**src/rtl/code_loader_pkg.sv**
```systemverilog
// code_loader_pkg
//   Shared constants and types for the byte-stream program loader.
//   LDR_SYNC       : frame start byte
//   LDR_MAX_WORDS  : largest word count a frame may carry
//   ldr_state_e    : 3-bit loader FSM state encoding (LDR_S_*)
//   count_legal()  : decides whether a received word-count field is acceptable
package code_loader_pkg;

  localparam logic [7:0] LDR_SYNC      = 8'hA5;
  localparam logic [9:0] LDR_MAX_WORDS = 10'd512;

  typedef enum logic [2:0] {
    LDR_S_IDLE    = 3'd0,
    LDR_S_CNT_HI  = 3'd1,
    LDR_S_CNT_LO  = 3'd2,
    LDR_S_DATA_HI = 3'd3,
    LDR_S_DATA_LO = 3'd4,
    LDR_S_CHK     = 3'd5,
    LDR_S_DONE    = 3'd6,
    LDR_S_ERR     = 3'd7
  } ldr_state_e;

  // The count is 10 bits wide so that 512 (8'h02, 8'h00) is expressible;
  // the two low bits of the high byte extend the low byte and everything
  // above them must be zero.
  function automatic logic count_legal(input logic [7:0] hi, input logic [7:0] lo);
    logic [9:0] n;
    n = {hi[1:0], lo};
    return (hi[7:2] == 6'd0) && (n != 10'd0) && (n <= LDR_MAX_WORDS);
  endfunction

endpackage

```
**src/rtl/ldr_timer.sv**
```systemverilog
// ldr_timer
//   Inter-byte watchdog for the program loader. Counts clock cycles while
//   enabled and flags when TIMEOUT cycles have gone by without a clear.
//   clk   : system clock
//   rst   : asynchronous active-high reset
//   clr_i : restart the count (a byte arrived)
//   en_i  : count while high; the count is held at zero while low
//   tc_o  : terminal count, high in the TIMEOUT-th idle cycle
module ldr_timer #(
  parameter int TIMEOUT = 50000,
  parameter int TW      = 16
) (
  input  logic clk,
  input  logic rst,
  input  logic clr_i,
  input  logic en_i,
  output logic tc_o
);

  localparam logic [TW-1:0] LAST = TW'(TIMEOUT - 1);

  logic [TW-1:0] count_q;
  logic [TW-1:0] count_d;

  // The count saturates at LAST so a stalled enable cannot wrap it back
  // to a harmless value.
  always_comb begin
    count_d = count_q;
    if (clr_i || !en_i) begin
      count_d = '0;
    end else if (count_q != LAST) begin
      count_d = count_q + 1'b1;
    end
  end

  always_ff @(posedge clk or posedge rst) begin
    if (rst) begin
      count_q <= '0;
    end else begin
      count_q <= count_d;
    end
  end

  // Deliberately independent of clr_i: a byte landing in the expiring
  // cycle must not rescue the frame.
  assign tc_o = en_i && (count_q == LAST);

endmodule

```
**src/rtl/code_loader.sv**
```systemverilog
// code_loader
//   Receives framed bytes from a UART and writes 16-bit instruction words
//   into code memory, holding the processor in reset until a frame with a
//   valid checksum has been loaded.
//   Frame: A5, CNT_HI, CNT_LO, {W_HI, W_LO} x N, CHK (XOR of bytes between
//   SYNC and CHK).
//   clk       : system clock
//   rst       : asynchronous active-high reset
//   rx_data   : received byte, valid with rx_valid
//   rx_valid  : one-cycle strobe per byte
//   code_w_en : code-memory write strobe, one cycle per word
//   code_addr : code-memory word address
//   code_data : code-memory write data {hi, lo}
//   run       : processor run enable
//   cpu_rst   : processor reset, high while loading
//   busy      : frame in progress
//   err       : sticky frame error
module code_loader
  import code_loader_pkg::*;
#(
  parameter int TIMEOUT = 50000,
  parameter int TW      = 16
) (
  input  logic        clk,
  input  logic        rst,
  input  logic [7:0]  rx_data,
  input  logic        rx_valid,
  output logic        code_w_en,
  output logic [8:0]  code_addr,
  output logic [15:0] code_data,
  output logic        run,
  output logic        cpu_rst,
  output logic        busy,
  output logic        err
);

  ldr_state_e  state_q;
  logic [7:0]  chk_q;
  logic [7:0]  cnt_hi_q;
  logic [7:0]  hi_q;
  logic [9:0]  n_q;
  logic [8:0]  idx_q;
  logic        code_w_en_q;
  logic [8:0]  code_addr_q;
  logic [15:0] code_data_q;
  logic        run_q;
  logic        cpu_rst_q;
  logic        busy_q;
  logic        err_q;
  logic        timeout;

  ldr_timer #(
    .TIMEOUT (TIMEOUT),
    .TW      (TW)
  ) u_timer (
    .clk   (clk),
    .rst   (rst),
    .clr_i (rx_valid),
    .en_i  (busy_q),
    .tc_o  (timeout)
  );

  // Single FSM block; every output is a register updated alongside the
  // state so the processor-facing controls never glitch.
  always_ff @(posedge clk or posedge rst) begin
    if (rst) begin
      state_q     <= LDR_S_IDLE;
      chk_q       <= 8'h00;
      cnt_hi_q    <= 8'h00;
      hi_q        <= 8'h00;
      n_q         <= 10'd0;
      idx_q       <= 9'd0;
      code_w_en_q <= 1'b0;
      code_addr_q <= 9'd0;
      code_data_q <= 16'h0000;
      run_q       <= 1'b0;
      cpu_rst_q   <= 1'b1;
      busy_q      <= 1'b0;
      err_q       <= 1'b0;
    end else begin
      code_w_en_q <= 1'b0;
      if (timeout) begin
        state_q   <= LDR_S_ERR;
        err_q     <= 1'b1;
        run_q     <= 1'b0;
        cpu_rst_q <= 1'b1;
        busy_q    <= 1'b0;
      end else if (rx_valid) begin
        case (state_q)
          // SYNC is only recognised outside a frame; inside a frame A5 is data.
          LDR_S_IDLE, LDR_S_DONE, LDR_S_ERR: begin
            if (rx_data == LDR_SYNC) begin
              state_q   <= LDR_S_CNT_HI;
              cpu_rst_q <= 1'b1;
              run_q     <= 1'b0;
              err_q     <= 1'b0;
              chk_q     <= 8'h00;
              busy_q    <= 1'b1;
            end
          end
          LDR_S_CNT_HI: begin
            cnt_hi_q <= rx_data;
            chk_q    <= chk_q ^ rx_data;
            state_q  <= LDR_S_CNT_LO;
          end
          LDR_S_CNT_LO: begin
            chk_q <= chk_q ^ rx_data;
            if (count_legal(cnt_hi_q, rx_data)) begin
              n_q     <= {cnt_hi_q[1:0], rx_data};
              idx_q   <= 9'd0;
              state_q <= LDR_S_DATA_HI;
            end else begin
              state_q   <= LDR_S_ERR;
              err_q     <= 1'b1;
              run_q     <= 1'b0;
              cpu_rst_q <= 1'b1;
              busy_q    <= 1'b0;
            end
          end
          LDR_S_DATA_HI: begin
            hi_q    <= rx_data;
            chk_q   <= chk_q ^ rx_data;
            state_q <= LDR_S_DATA_LO;
          end
          // idx stops at N-1 so a 512-word frame never wraps back to 0.
          LDR_S_DATA_LO: begin
            code_w_en_q <= 1'b1;
            code_addr_q <= idx_q;
            code_data_q <= {hi_q, rx_data};
            chk_q       <= chk_q ^ rx_data;
            if ({1'b0, idx_q} == n_q - 10'd1) begin
              state_q <= LDR_S_CHK;
            end else begin
              idx_q   <= idx_q + 9'd1;
              state_q <= LDR_S_DATA_HI;
            end
          end
          LDR_S_CHK: begin
            busy_q <= 1'b0;
            if (rx_data == chk_q) begin
              state_q   <= LDR_S_DONE;
              run_q     <= 1'b1;
              cpu_rst_q <= 1'b0;
            end else begin
              state_q   <= LDR_S_ERR;
              err_q     <= 1'b1;
              run_q     <= 1'b0;
              cpu_rst_q <= 1'b1;
            end
          end
          default: begin
            state_q <= LDR_S_IDLE;
          end
        endcase
      end
    end
  end

  assign code_w_en = code_w_en_q;
  assign code_addr = code_addr_q;
  assign code_data = code_data_q;
  assign run       = run_q;
  assign cpu_rst   = cpu_rst_q;
  assign busy      = busy_q;
  assign err       = err_q;

endmodule

```
**config.mk**
```make
export PLATFORM = asap7
export DESIGN_NAME = code_loader
export DESIGN_NICKNAME = d
export VERILOG_FILES = /design/src/rtl/code_loader_pkg.sv /design/src/rtl/ldr_timer.sv /design/src/rtl/code_loader.sv
export SDC_FILE = /design/constraint.sdc
export NUM_CORES = 1
export LEC_CHECK = 0
export ABC_AREA = 1
export BUFFER_PORTS_ARGS = -buffer_cell BUFx4_ASAP7_75t_R
export CAP_MARGIN = 30
export CELL_PAD_IN_SITES_DETAIL_PLACEMENT = 1
export CELL_PAD_IN_SITES_GLOBAL_PLACEMENT = 2
export CORE_ASPECT_RATIO = 1.25
export CORE_MARGIN = 1.2
export CORE_UTILIZATION = 44
export CORNER = BC
export DETAILED_ROUTE_END_ITERATION = 16
export MAX_ROUTING_LAYER = M5
export PLACE_DENSITY = 0.94
export SYNTH_ARGS = -nofsm -noshare
export SYNTH_HDL_FRONTEND = slang
export SYNTH_HIERARCHICAL = 1
export SYNTH_MINIMUM_KEEP_SIZE = 0
export SYNTH_SLANG_ARGS = --single-unit
export TNS_END_PERCENT = 50
```
**constraint.sdc**
```tcl
# times in ps, capacitances in fF
create_clock -name clk -period 840 [get_ports clk]
set_input_delay 0 -clock clk [delete_from_list [all_inputs] [get_ports clk]]
set_output_delay 0 -clock clk [all_outputs]
set_load 1 [all_outputs]
```
==> results of run 1 <==
## worst max-delay path by stage
stage                        from            to  slack [ps]  depth (start not counted)
2_1_floorplan  u_timer/count_q[0]        n_q[6]         565                         10
3_3_place_gp   u_timer/count_q[0]  code_addr[8]         533                          8
3_5_place_dp   u_timer/count_q[0]  code_data[0]         526                          8
4_1_cts        u_timer/count_q[0]  code_data[0]         509                          9
5_1_grt        u_timer/count_q[0]  code_data[0]         493                          9
6_report       u_timer/count_q[0]  code_data[0]         509                          9
## per-stage QoR
stage	instance area [sq um]	instances
finish	97.0	900
global route	97.0	900
detailed placement	92.3	845
CTS	97.0	900
global placement	92.3	845
floorplan	86.7	712
## synthesized netlist by cell type, types with 2 or more instances
master / number / share of area
AND2x2_ASAP7_75t_R: 13 / 0.014
AND3x1_ASAP7_75t_R: 26 / 0.027
AND4x1_ASAP7_75t_R: 5 / 0.0062
AO21x1_ASAP7_75t_R: 60 / 0.063
AOI21x1_ASAP7_75t_R: 16 / 0.023
BUFx2_ASAP7_75t_R: 13 / 0.011
BUFx3_ASAP7_75t_R: 2 / 0.0021
BUFx4f_ASAP7_75t_R: 2 / 0.0028
BUFx6f_ASAP7_75t_R: 4 / 0.0070
DFFASRHQNx1_ASAP7_75t_R: 92 / 0.42
INVx1_ASAP7_75t_R: 103 / 0.054
INVx2_ASAP7_75t_R: 3 / 0.0021
NAND2x1_ASAP7_75t_R: 80 / 0.085
NAND2x2_ASAP7_75t_R: 2 / 0.0035
NAND3x1_ASAP7_75t_R: 10 / 0.019
NAND3x2_ASAP7_75t_R: 2 / 0.0070
NOR2x1_ASAP7_75t_R: 105 / 0.11
NOR2x2_ASAP7_75t_R: 4 / 0.0070
NOR3x1_ASAP7_75t_R: 8 / 0.015
NOR3x2_ASAP7_75t_R: 2 / 0.0070
OA21x2_ASAP7_75t_R: 18 / 0.022
OAI21x1_ASAP7_75t_R: 12 / 0.017
OR4x1_ASAP7_75t_R: 2 / 0.0025
OR5x1_ASAP7_75t_R: 2 / 0.0028
TIEHIx1_ASAP7_75t_R: 2 / 0.0011
XOR2x1_ASAP7_75t_R: 2 / 0.0042
XOR2x2_ASAP7_75t_R: 26 / 0.050
## power breakdown
group          switching [mW]  internal (mW)
clock network          0.0557         0.0490
registers              0.0428          0.205
logic                   0.148          0.150
total                   0.246          0.404
## per-layer routing
layer / vias up / wire length [microns]
M1: 2145 / -
M2: 3028 / 559
M3: 184 / 917
M5: 0 / 43
M7: - / 0
M4: 43 / 75
M6: 0 / 0
## area by class of cell
cell class	instances	area, sq um
inverter	106	4.69
sequential	92	34.9
clock inverter	2	0.190
tie	92	4.02
multi-input combinational	401	41.2
clock buffer	14	1.65
tap	112	3.27
fill	1310	87.5
timing repair buffer	81	7.10
## critical path: stages, from the launching register on
cell,delay (ps)
DFFASRHQNx1_ASAP7_75t_R,56
NOR2x2_ASAP7_75t_R,21
NAND2x2_ASAP7_75t_R,26
NOR3x1_ASAP7_75t_R,29
NOR2x1_ASAP7_75t_R,20
AND3x1_ASAP7_75t_R,64
BUFx3_ASAP7_75t_R,54
NOR2x1_ASAP7_75t_R,15
AO21x1_ASAP7_75t_R,18
BUFx2_ASAP7_75t_R,13
## cell families after synthesis
logic type                Yosys count
DFF                                92
buffers and inverters             127
xor gates and xnor gates           29
AOI/OAI and AO/OA                 109
other                               2
and+or+nand+nor                   263
## registers in the layout (all words and copies together) (netlist names), 3 cells and up
register	flops
n_q	10
u_timer/count_q	16
cnt_hi_q	8
idx_q	9
state_q	3
code_addr	9
code_data	16
hi_q	8
chk_q	8
## layout by cell type (no fill, tap or decap), types with 2 or more instances in the layout
cell                     count
BUFx2_ASAP7_75t_R           41
AND2x2_ASAP7_75t_R          13
NOR3x2_ASAP7_75t_R           2
NAND3x1_ASAP7_75t_R         10
BUFx8_ASAP7_75t_R            2
XOR2x1_ASAP7_75t_R           2
OR4x1_ASAP7_75t_R            2
OR5x1_ASAP7_75t_R            2
AOI21x1_ASAP7_75t_R         16
INVx1_ASAP7_75t_R          102
BUFx4_ASAP7_75t_R           49
NAND3x2_ASAP7_75t_R          2
BUFx3_ASAP7_75t_R            2
TIEHIx1_ASAP7_75t_R         92
XOR2x2_ASAP7_75t_R          26
NOR3x1_ASAP7_75t_R           8
OA21x2_ASAP7_75t_R          18
NAND2x1_ASAP7_75t_R         80
AO21x1_ASAP7_75t_R          60
AND3x1_ASAP7_75t_R          26
AND4x1_ASAP7_75t_R           5
DFFASRHQNx1_ASAP7_75t_R     92
NOR2x1_ASAP7_75t_R         105
INVx2_ASAP7_75t_R            4
NAND2x2_ASAP7_75t_R          2
NOR2x2_ASAP7_75t_R           4
OAI21x1_ASAP7_75t_R         12
==> reports/results.ini, run 1 <==
[run_status]
outcome=finished, final reports clean

[worst_setup_path]
rr_startpoint=u_timer/count_q[0]
cp_data_required_time_ps=887
worstReg2RegEnd=code_data[0]
worst_setup_path_type=reg2reg
timing.critical_path.from_type=flop
cp_max_fo=35
cp_data_arrival_time_ps=378
worstRegToRegCells=9
setup.reg_to_reg.worst_slack_ps=509
cp-end-kind=flop

[timing]
worst_slack_ps=509
timing.clock.skew_ps=4.07
fin_hold_ws_ps=1.74
max_slew_margin=0.580
fin_crit_sh=0.394
fin_crit_ps=331
total_count_of_max_transition_violations_in_the_final_report=0
timing.fmax_ghz=3.02
setup_tns_ps=0
rsz0062_at_grt=false
worst_slew_pin_slew_ps=135
report.final.setup_viol=0
finalHoldViolations=0

[detailed_routing]
remaining_routing_drc_violations=0
routed_wirelength_microns=1600
dr_total_vias=5400
dr.first_iter.drc_count=77
firstDrtPassIters=4
drt-wirelength-per-cell_microns=1.77
ant_nets=0
avgViaCountPerCell=6.00

[yosys]
synth_seq_cells=92
yosys.area_share.adder=0
synthesis.instances=622
combinational_family_with_the_most_area_after_synthesis=simple AND/OR/NAND/NOR gates
syn_avg_cell_area_sq_um=0.133
synthSimpleGateAreaFrac=0.310
synth-async-reset-ratio=1.00
ys_types=33
syn_area_sq_um=82.8
yosys.area_share.xor_xnor=0.0565
synth-main-ff-cell=DFFASRHQNx1_ASAP7_75t_R
synth_compound_gate_area_share=0.131
synth.yosys.seq_area_share=0.421
synth_warnings=33

[clock_network]
postCtsSetupRepairBufs=0
numCtsBuffers=9
holdBufCountCts=39
cts_tree=built
sink_count_of_the_clock_tree=92
clock_tree.htree_level_count=3
insertion_delay_ps=50
clk_root_buffer_cell=BUFx4_ASAP7_75t_R
max-clock-path-buffers=2
cts_resized=0
clk_pin_slew_ps=21

[grt]
wire_length_of_the_first_global_routing_pass_microns=2680
grtUsagem4=0.0166
via_count_of_the_first_global_routing_pass=5499
globalRouteTotalUtil=0.102
grt_use_m3=0.183
grt_max_degree=59
globalRoute.totalOverflow=0
grt_util_m2=0.154
global_route.peak_usage_layer=M3

[floorplanning]
rows=56
core_area_sq_um=185
io-pin-count=41
die_outline_area_sq_um=260
die_width_microns=14.7
starting_utilization_of_the_core_area=0.449
chipHeight_microns=17.7

[placed_design]
post-place-ws_ps=526
place.gp.congestion=0.601
detailed_place_hpwl_microns=1170
numPortBuffers=40

[pwr]
pwr_dens_nw_per_um2=6700
leakage_nw=46.9
tot_pwr_mw=0.650
vdd.ir_drop.worst_uv=1450

[layout]
utilization_of_the_core_after_routing=0.526
post_route_cells_drive_above_1_share=0.218
finalNetCount=794
area_growth_pct=17.2
insertedDiodeCount=0

[flow_run]
maxCapViolCount=0

[min_path]
min_path_type=in2async

Power figures use the tool's default switching activity.
==> run 2: changes to the inputs <==
--- a/config.mk
+++ b/config.mk
@@ -12,11 +12,11 @@
 export CELL_PAD_IN_SITES_GLOBAL_PLACEMENT = 2
 export CORE_ASPECT_RATIO = 1.25
 export CORE_MARGIN = 1.2
-export CORE_UTILIZATION = 44
+export CORE_UTILIZATION = 41
 export CORNER = BC
 export DETAILED_ROUTE_END_ITERATION = 16
 export MAX_ROUTING_LAYER = M5
-export PLACE_DENSITY = 0.94
+export PLACE_DENSITY = 0.89
 export SYNTH_ARGS = -nofsm -noshare
 export SYNTH_HDL_FRONTEND = slang
 export SYNTH_HIERARCHICAL = 1
==> constraint.sdc (replaced) <==
# times in ps, capacitances in fF
create_clock -name clk -period 340 [get_ports clk]
set_input_delay 0 -clock clk [delete_from_list [all_inputs] [get_ports clk]]
set_output_delay 0 -clock clk [all_outputs]
set_load 1 [all_outputs]
==> reports/results.ini, run 2 (same netlist as run 1, synthesis figures left out) <==
[floorplanning]
core_area_sq_um=198
starting_utilization_of_the_core_area=0.418
rows=58
io-pin-count=41
chipHeight_microns=18.3
die_outline_area_sq_um=276
die_width_microns=15.1

[clock_network]
sink_count_of_the_clock_tree=92
cts_tree=built
cts_resized=0
clock_tree.htree_level_count=3
insertion_delay_ps=50
max-clock-path-buffers=2
postCtsSetupRepairBufs=0
clk_pin_slew_ps=22
numCtsBuffers=9
holdBufCountCts=37
clk_root_buffer_cell=BUFx4_ASAP7_75t_R

[layout]
mostFrequentLayoutCells=NOR2x1_ASAP7_75t_R (105), INVx1_ASAP7_75t_R (102), DFFASRHQNx1_ASAP7_75t_R (92), TIEHIx1_ASAP7_75t_R (92), NAND2x1_ASAP7_75t_R (80)
layout_commonest_cell=NOR2x1_ASAP7_75t_R
seqCellArea_sq_um=34.9
instances_no_fill=904
final.fill_count=1416
insertedDiodeCount=0
finalNetCount=794
post_route_cells_drive_above_1_share=0.218
area_growth_pct=17.3
multi_input_area_sq_um=41.2

[worst_setup_path]
critical_path_depth=9
cp_max_fo=14
crit_end=n_q[6]
worst_path_cell_trace=NOR2x2 -> NAND2x2 -> NOR3x1 -> INVx1 -> AND3x1 -> AND3x1 -> NAND2x1 -> NAND2x1 -> OA21x2
path_delay_family=simple AND/OR/NAND/NOR gates
worstReg2RegEnd=n_q[6]
cpMaxStageDelayCell=DFFASRHQNx1_ASAP7_75t_R
cp.buffers_inverters=1
worstRegToRegCells=9
cp_slowest_stage_delay_ps=56
cp-end-kind=flop
setup.reg_to_reg.worst_slack_ps=46
worstSetupStartpoint=u_timer/count_q[0]
rr_startpoint=u_timer/count_q[0]
worst_setup_path_type=reg2reg
timing.critical_path.from_type=flop
cp_data_arrival_time_ps=330
cp_data_required_time_ps=376

[detailed_routing]
avgViaCountPerCell=5.99
remaining_routing_drc_violations=0
drt-wirelength-per-cell_microns=1.78
routed_wirelength_microns=1610
dr.first_iter.drc_count=121
firstDrtPassIters=4
dr_total_vias=5417
ant_nets=0

[timing]
timing.fmax_ghz=3.40
setup_tns_ps=0
fin_crit_sh=0.865
fin_hold_ws_ps=2.89
finalHoldViolations=0
report.final.setup_viol=0
worst_slew_pin_slew_ps=142
timing.clock.skew_ps=3.60
total_count_of_max_transition_violations_in_the_final_report=0
rsz0062_at_grt=false
fin_crit_ps=294
max_slew_margin=0.555

[run_status]
outcome=finished, final reports clean

[placed_design]
place.gp.congestion=0.607
detailed_place_hpwl_microns=1200
numPortBuffers=40
placed_cells_incl_taps=851

[pwr]
internal_power_mw=0.984
tot_pwr_mw=1.60
pwr-share-comb=0.459
leakage_nw=47.1
power_frac_clock=0.160
share_seq_of_total_power=0.382
pwr_dens_nw_per_um2=16400
p_switching_mw=0.614
p_sw_frac=0.384
vdd.ir_drop.worst_uv=3480

[grt]
grt_max_degree=44
globalRoute.totalOverflow=0
globalRouteTotalUtil=0.0954
via_count_of_the_first_global_routing_pass=5522
wire_length_of_the_first_global_routing_pass_microns=2640

[flow_run]
maxCapViolCount=0

[min_path]
min_path_type=in2async

[run 2: how the worst min path moves through the flow]
stage | from | end | cells past startpoint
5_1_grt | rx_data[5] | cnt_hi_q[5] | 4
3_3_place_gp | rx_valid | u_timer/count_q[3] | 2
2_1_floorplan | rx_data[1] | n_q[1] | 1
4_1_cts | rx_data[5] | code_data[5] | 4
3_5_place_dp | rx_valid | u_timer/count_q[1] | 2
6_report | rst | u_timer/count_q[9] | 4
[run 2: per-stage QoR]
stage | worst slack, ps | util | instance area, sq um
floorplan | 65.0 | - | 86.7
global placement | 58.5 | 0.468 | 92.7
detailed placement | 51.9 | 0.468 | 92.7
CTS | 48.0 | 0.491 | 97.1
global route | 33.5 | 0.491 | 97.1
finish | 45.9 | 0.491 | 97.1
[run 2: worst min-delay path, delay by kind of cell]
family,cells,cell delay (ps)
buffers and inverters,4,81
[run 2: power groups by stage]
| stage | logic [mW] | clock network (mW) | registers, mW |
|---|---|---|---|
| after floorplan | 0.564 | 0 | 0.604 |
| after global placement | 0.698 | 0 | 0.618 |
| after detailed placement | 0.707 | 0 | 0.621 |
| after CTS | 0.737 | 0.259 | 0.611 |
| after global routing | 0.773 | 0.271 | 0.618 |
| final | 0.733 | 0.255 | 0.610 |
[run 2: metal layers]
metal	wire length (microns)	up-vias	global-route usage
M1	-	2146	-
M2	588	3073	0.147
M3	917	161	0.170
M4	62	37	0.0134
M5	39	0	0.0210
M6	0	0	-
M7	0	-	-
[run 2: area by class of cell]
cell class	count	share of cell area
clock buffers	12	0.0144
clock inverters	4	0.00390
inverters	106	0.0483
multi-input cells	401	0.424
flip-flops and latches	92	0.359
well taps	116	0.0348
tie cells	92	0.0414
repair buffers	81	0.0740
==> run 3: changes to the inputs <==
--- a/config.mk
+++ b/config.mk
@@ -12,11 +12,12 @@
 export CELL_PAD_IN_SITES_GLOBAL_PLACEMENT = 2
 export CORE_ASPECT_RATIO = 1.25
 export CORE_MARGIN = 1.2
-export CORE_UTILIZATION = 41
+export CORE_UTILIZATION = 37
 export CORNER = BC
 export DETAILED_ROUTE_END_ITERATION = 16
 export MAX_ROUTING_LAYER = M5
-export PLACE_DENSITY = 0.89
+export PLACE_DENSITY = 0.85
+export REMOVE_ABC_BUFFERS = 1
 export SYNTH_ARGS = -nofsm -noshare
 export SYNTH_HDL_FRONTEND = slang
 export SYNTH_HIERARCHICAL = 1
==> constraint.sdc (replaced) <==
# times in ps, capacitances in fF
create_clock -name clk -period 240 [get_ports clk]
set_input_delay 0 -clock clk [delete_from_list [all_inputs] [get_ports clk]]
set_output_delay 0 -clock clk [all_outputs]
set_load 10 [all_outputs]
==> reports/results.ini, run 3 (same netlist as run 1, synthesis figures left out) <==
[timing]
timing.clock.skew_ps=4.98
setup_tns_ps=-92.8
report.final.setup_viol=17
worst_slack_ps=-10.4
fin_hold_ws_ps=5.83
total_count_of_max_transition_violations_in_the_final_report=0
worst_slew_pin_slew_ps=104
rsz0062_at_grt=true
max_slew_margin=0.675
finalHoldViolations=0
timing.fmax_ghz=3.99
fin_crit_sh=1.04
fin_crit_ps=250

[clock_network]
clk_pin_slew_ps=26
cts_tree=built
clock_tree.htree_level_count=3
max-clock-path-buffers=2
numCtsBuffers=9
insertion_delay_ps=52
sink_count_of_the_clock_tree=92
clk_root_buffer_cell=BUFx4_ASAP7_75t_R

[min_path]
hold_path_startpoint=rx_valid
hold_path_end=u_timer/count_q[0]
min_path_type=in2reg
whs_path_depth=5

[layout]
seqCellArea_sq_um=34.9
post_route_cells_drive_above_1_share=0.308
utilization_of_the_core_after_routing=0.491
final.fill_count=1514
design_area_sq_um=107
finalNetCount=866
layout_commonest_cell=INVx1_ASAP7_75t_R
insertedDiodeCount=0
area_growth_pct=29.7
multi_input_area_sq_um=42.6
mostFrequentLayoutCells=INVx1_ASAP7_75t_R (102), NOR2x1_ASAP7_75t_R (94), DFFASRHQNx1_ASAP7_75t_R (92), TIEHIx1_ASAP7_75t_R (92), NAND2x1_ASAP7_75t_R (74)

[detailed_routing]
drt-wirelength-per-cell_microns=1.77
ant_nets=0
remaining_routing_drc_violations=0
dr_total_vias=5732
avgViaCountPerCell=5.84
routed_wirelength_microns=1740
firstDrtPassIters=4
dr.first_iter.drc_count=150

[worst_setup_path]
cp_data_required_time_ps=278
rr_startpoint=n_q[0]
worstReg2RegEnd=idx_q[6]
worst_setup_path_type=reg2reg
cp-end-kind=flop
worstSetupStartpoint=n_q[0]
timing.critical_path.from_type=flop
worstRegToRegCells=11
setup.reg_to_reg.worst_slack_ps=-10
cp_data_arrival_time_ps=289
cp_max_fo=5

[grt]
wire_length_of_the_first_global_routing_pass_microns=2830
grt_max_degree=53
via_count_of_the_first_global_routing_pass=5879
globalRoute.totalOverflow=0
globalRouteTotalUtil=0.0936

[floorplanning]
starting_utilization_of_the_core_area=0.378
core_area_sq_um=219
rows=61
die_outline_area_sq_um=302
die_width_microns=15.8
io-pin-count=41
chipHeight_microns=19.1

[pwr]
pwr_dens_nw_per_um2=25400
p_sw_frac=0.459
pwr-share-comb=0.549
vdd.ir_drop.worst_uv=5260
share_seq_of_total_power=0.313
power_frac_clock=0.138
internal_power_mw=1.47
p_switching_mw=1.25
leakage_nw=59.3

[placed_design]
detailed_place_hpwl_microns=1240
place.gp.congestion=0.620
placed_area_sq_um=98.6
numPortBuffers=40

[flow_run]
maxCapViolCount=0

[run_status]
outcome=finished, violations left
failed_checks=setup timing

run 3: cell count changes in the layout (fill, tap and decap cells not counted), sizes merged:
cell     before  now
BUF          93  162
CKINVDC       0    5
INV         110  108
run 3: per-stage QoR:
stage	instances	worst slack [ps]	power [mW]
final	982	-10.4	2.72
after global placement	917	-11.0	2.26
after CTS	976	-12.1	2.68
after global routing	982	-21.6	2.82
after detailed placement	917	-18.5	2.28
after floorplan	691	-94.0	1.91
run 3: routing by layer:
layer,routed length [microns],global-route usage,share of wire,vias to the layer above
M4,77,0.0151,0.044,31
M1,-,-,-,2291
M6,0,-,0,0
M3,978,0.163,0.56,184
M7,0,-,0,-
M2,647,0.151,0.37,3226
M5,36,0.0165,0.021,0
run 3: timing repair:
item                                    in CTS  in global routing
setup buffers                                8                  4
cloned                                       0                  2
endpoints found under the setup margin      34                 55
pin swaps                                   21                 12
resized for setup                           11                 25
hold buffers                                35                  0
hold endpoints to repair                    88                  0
run 3: worst max path at each step:
stage	end	slack, ps	cells after the start
5_1_grt	idx_q[6]	-22	11
3_3_place_gp	idx_q[0]	-11	11
4_1_cts	idx_q[1]	-12	13
6_report	idx_q[6]	-10	11
2_1_floorplan	code_addr[0]	-94	8
3_5_place_dp	idx_q[6]	-18	11
run 3: final cells by class:
class                           count  share of cell area
Tap cell                          122              0.0331
Multi-Input combinational cell    401               0.396
Clock inverter                      7              0.0177
Clock buffer                        9             0.00856
Timing Repair Buffer              153               0.138
Inverter                          106              0.0437
Tie cell                           92              0.0375
Sequential cell                    92               0.325
run 3: power by group through the flow:
| stage | Combinational (mW) | Sequential (mW) | Clock (mW) |
|---|---|---|---|
| final | 1.50 | 0.852 | 0.376 |
| after floorplan | 1.05 | 0.862 | 0 |
| after global routing | 1.55 | 0.864 | 0.398 |
| after global placement | 1.40 | 0.858 | 0 |
| after detailed placement | 1.41 | 0.863 | 0 |
| after CTS | 1.45 | 0.848 | 0.381 |
run 3: worst max-delay path, cell delays in order (launching register included):
cell                     delay (ps)
DFFASRHQNx1_ASAP7_75t_R          52
NAND2x2_ASAP7_75t_R              23
NOR3x2_ASAP7_75t_R               19
BUFx6f_ASAP7_75t_R               18
NAND3x2_ASAP7_75t_R              10
XOR2x1_ASAP7_75t_R               19
XOR2x2_ASAP7_75t_R               30
NOR3x2_ASAP7_75t_R               13
AOI21x1_ASAP7_75t_R              14
BUFx3_ASAP7_75t_R                19
NAND2x1_ASAP7_75t_R               8
NAND2x1_ASAP7_75t_R              10
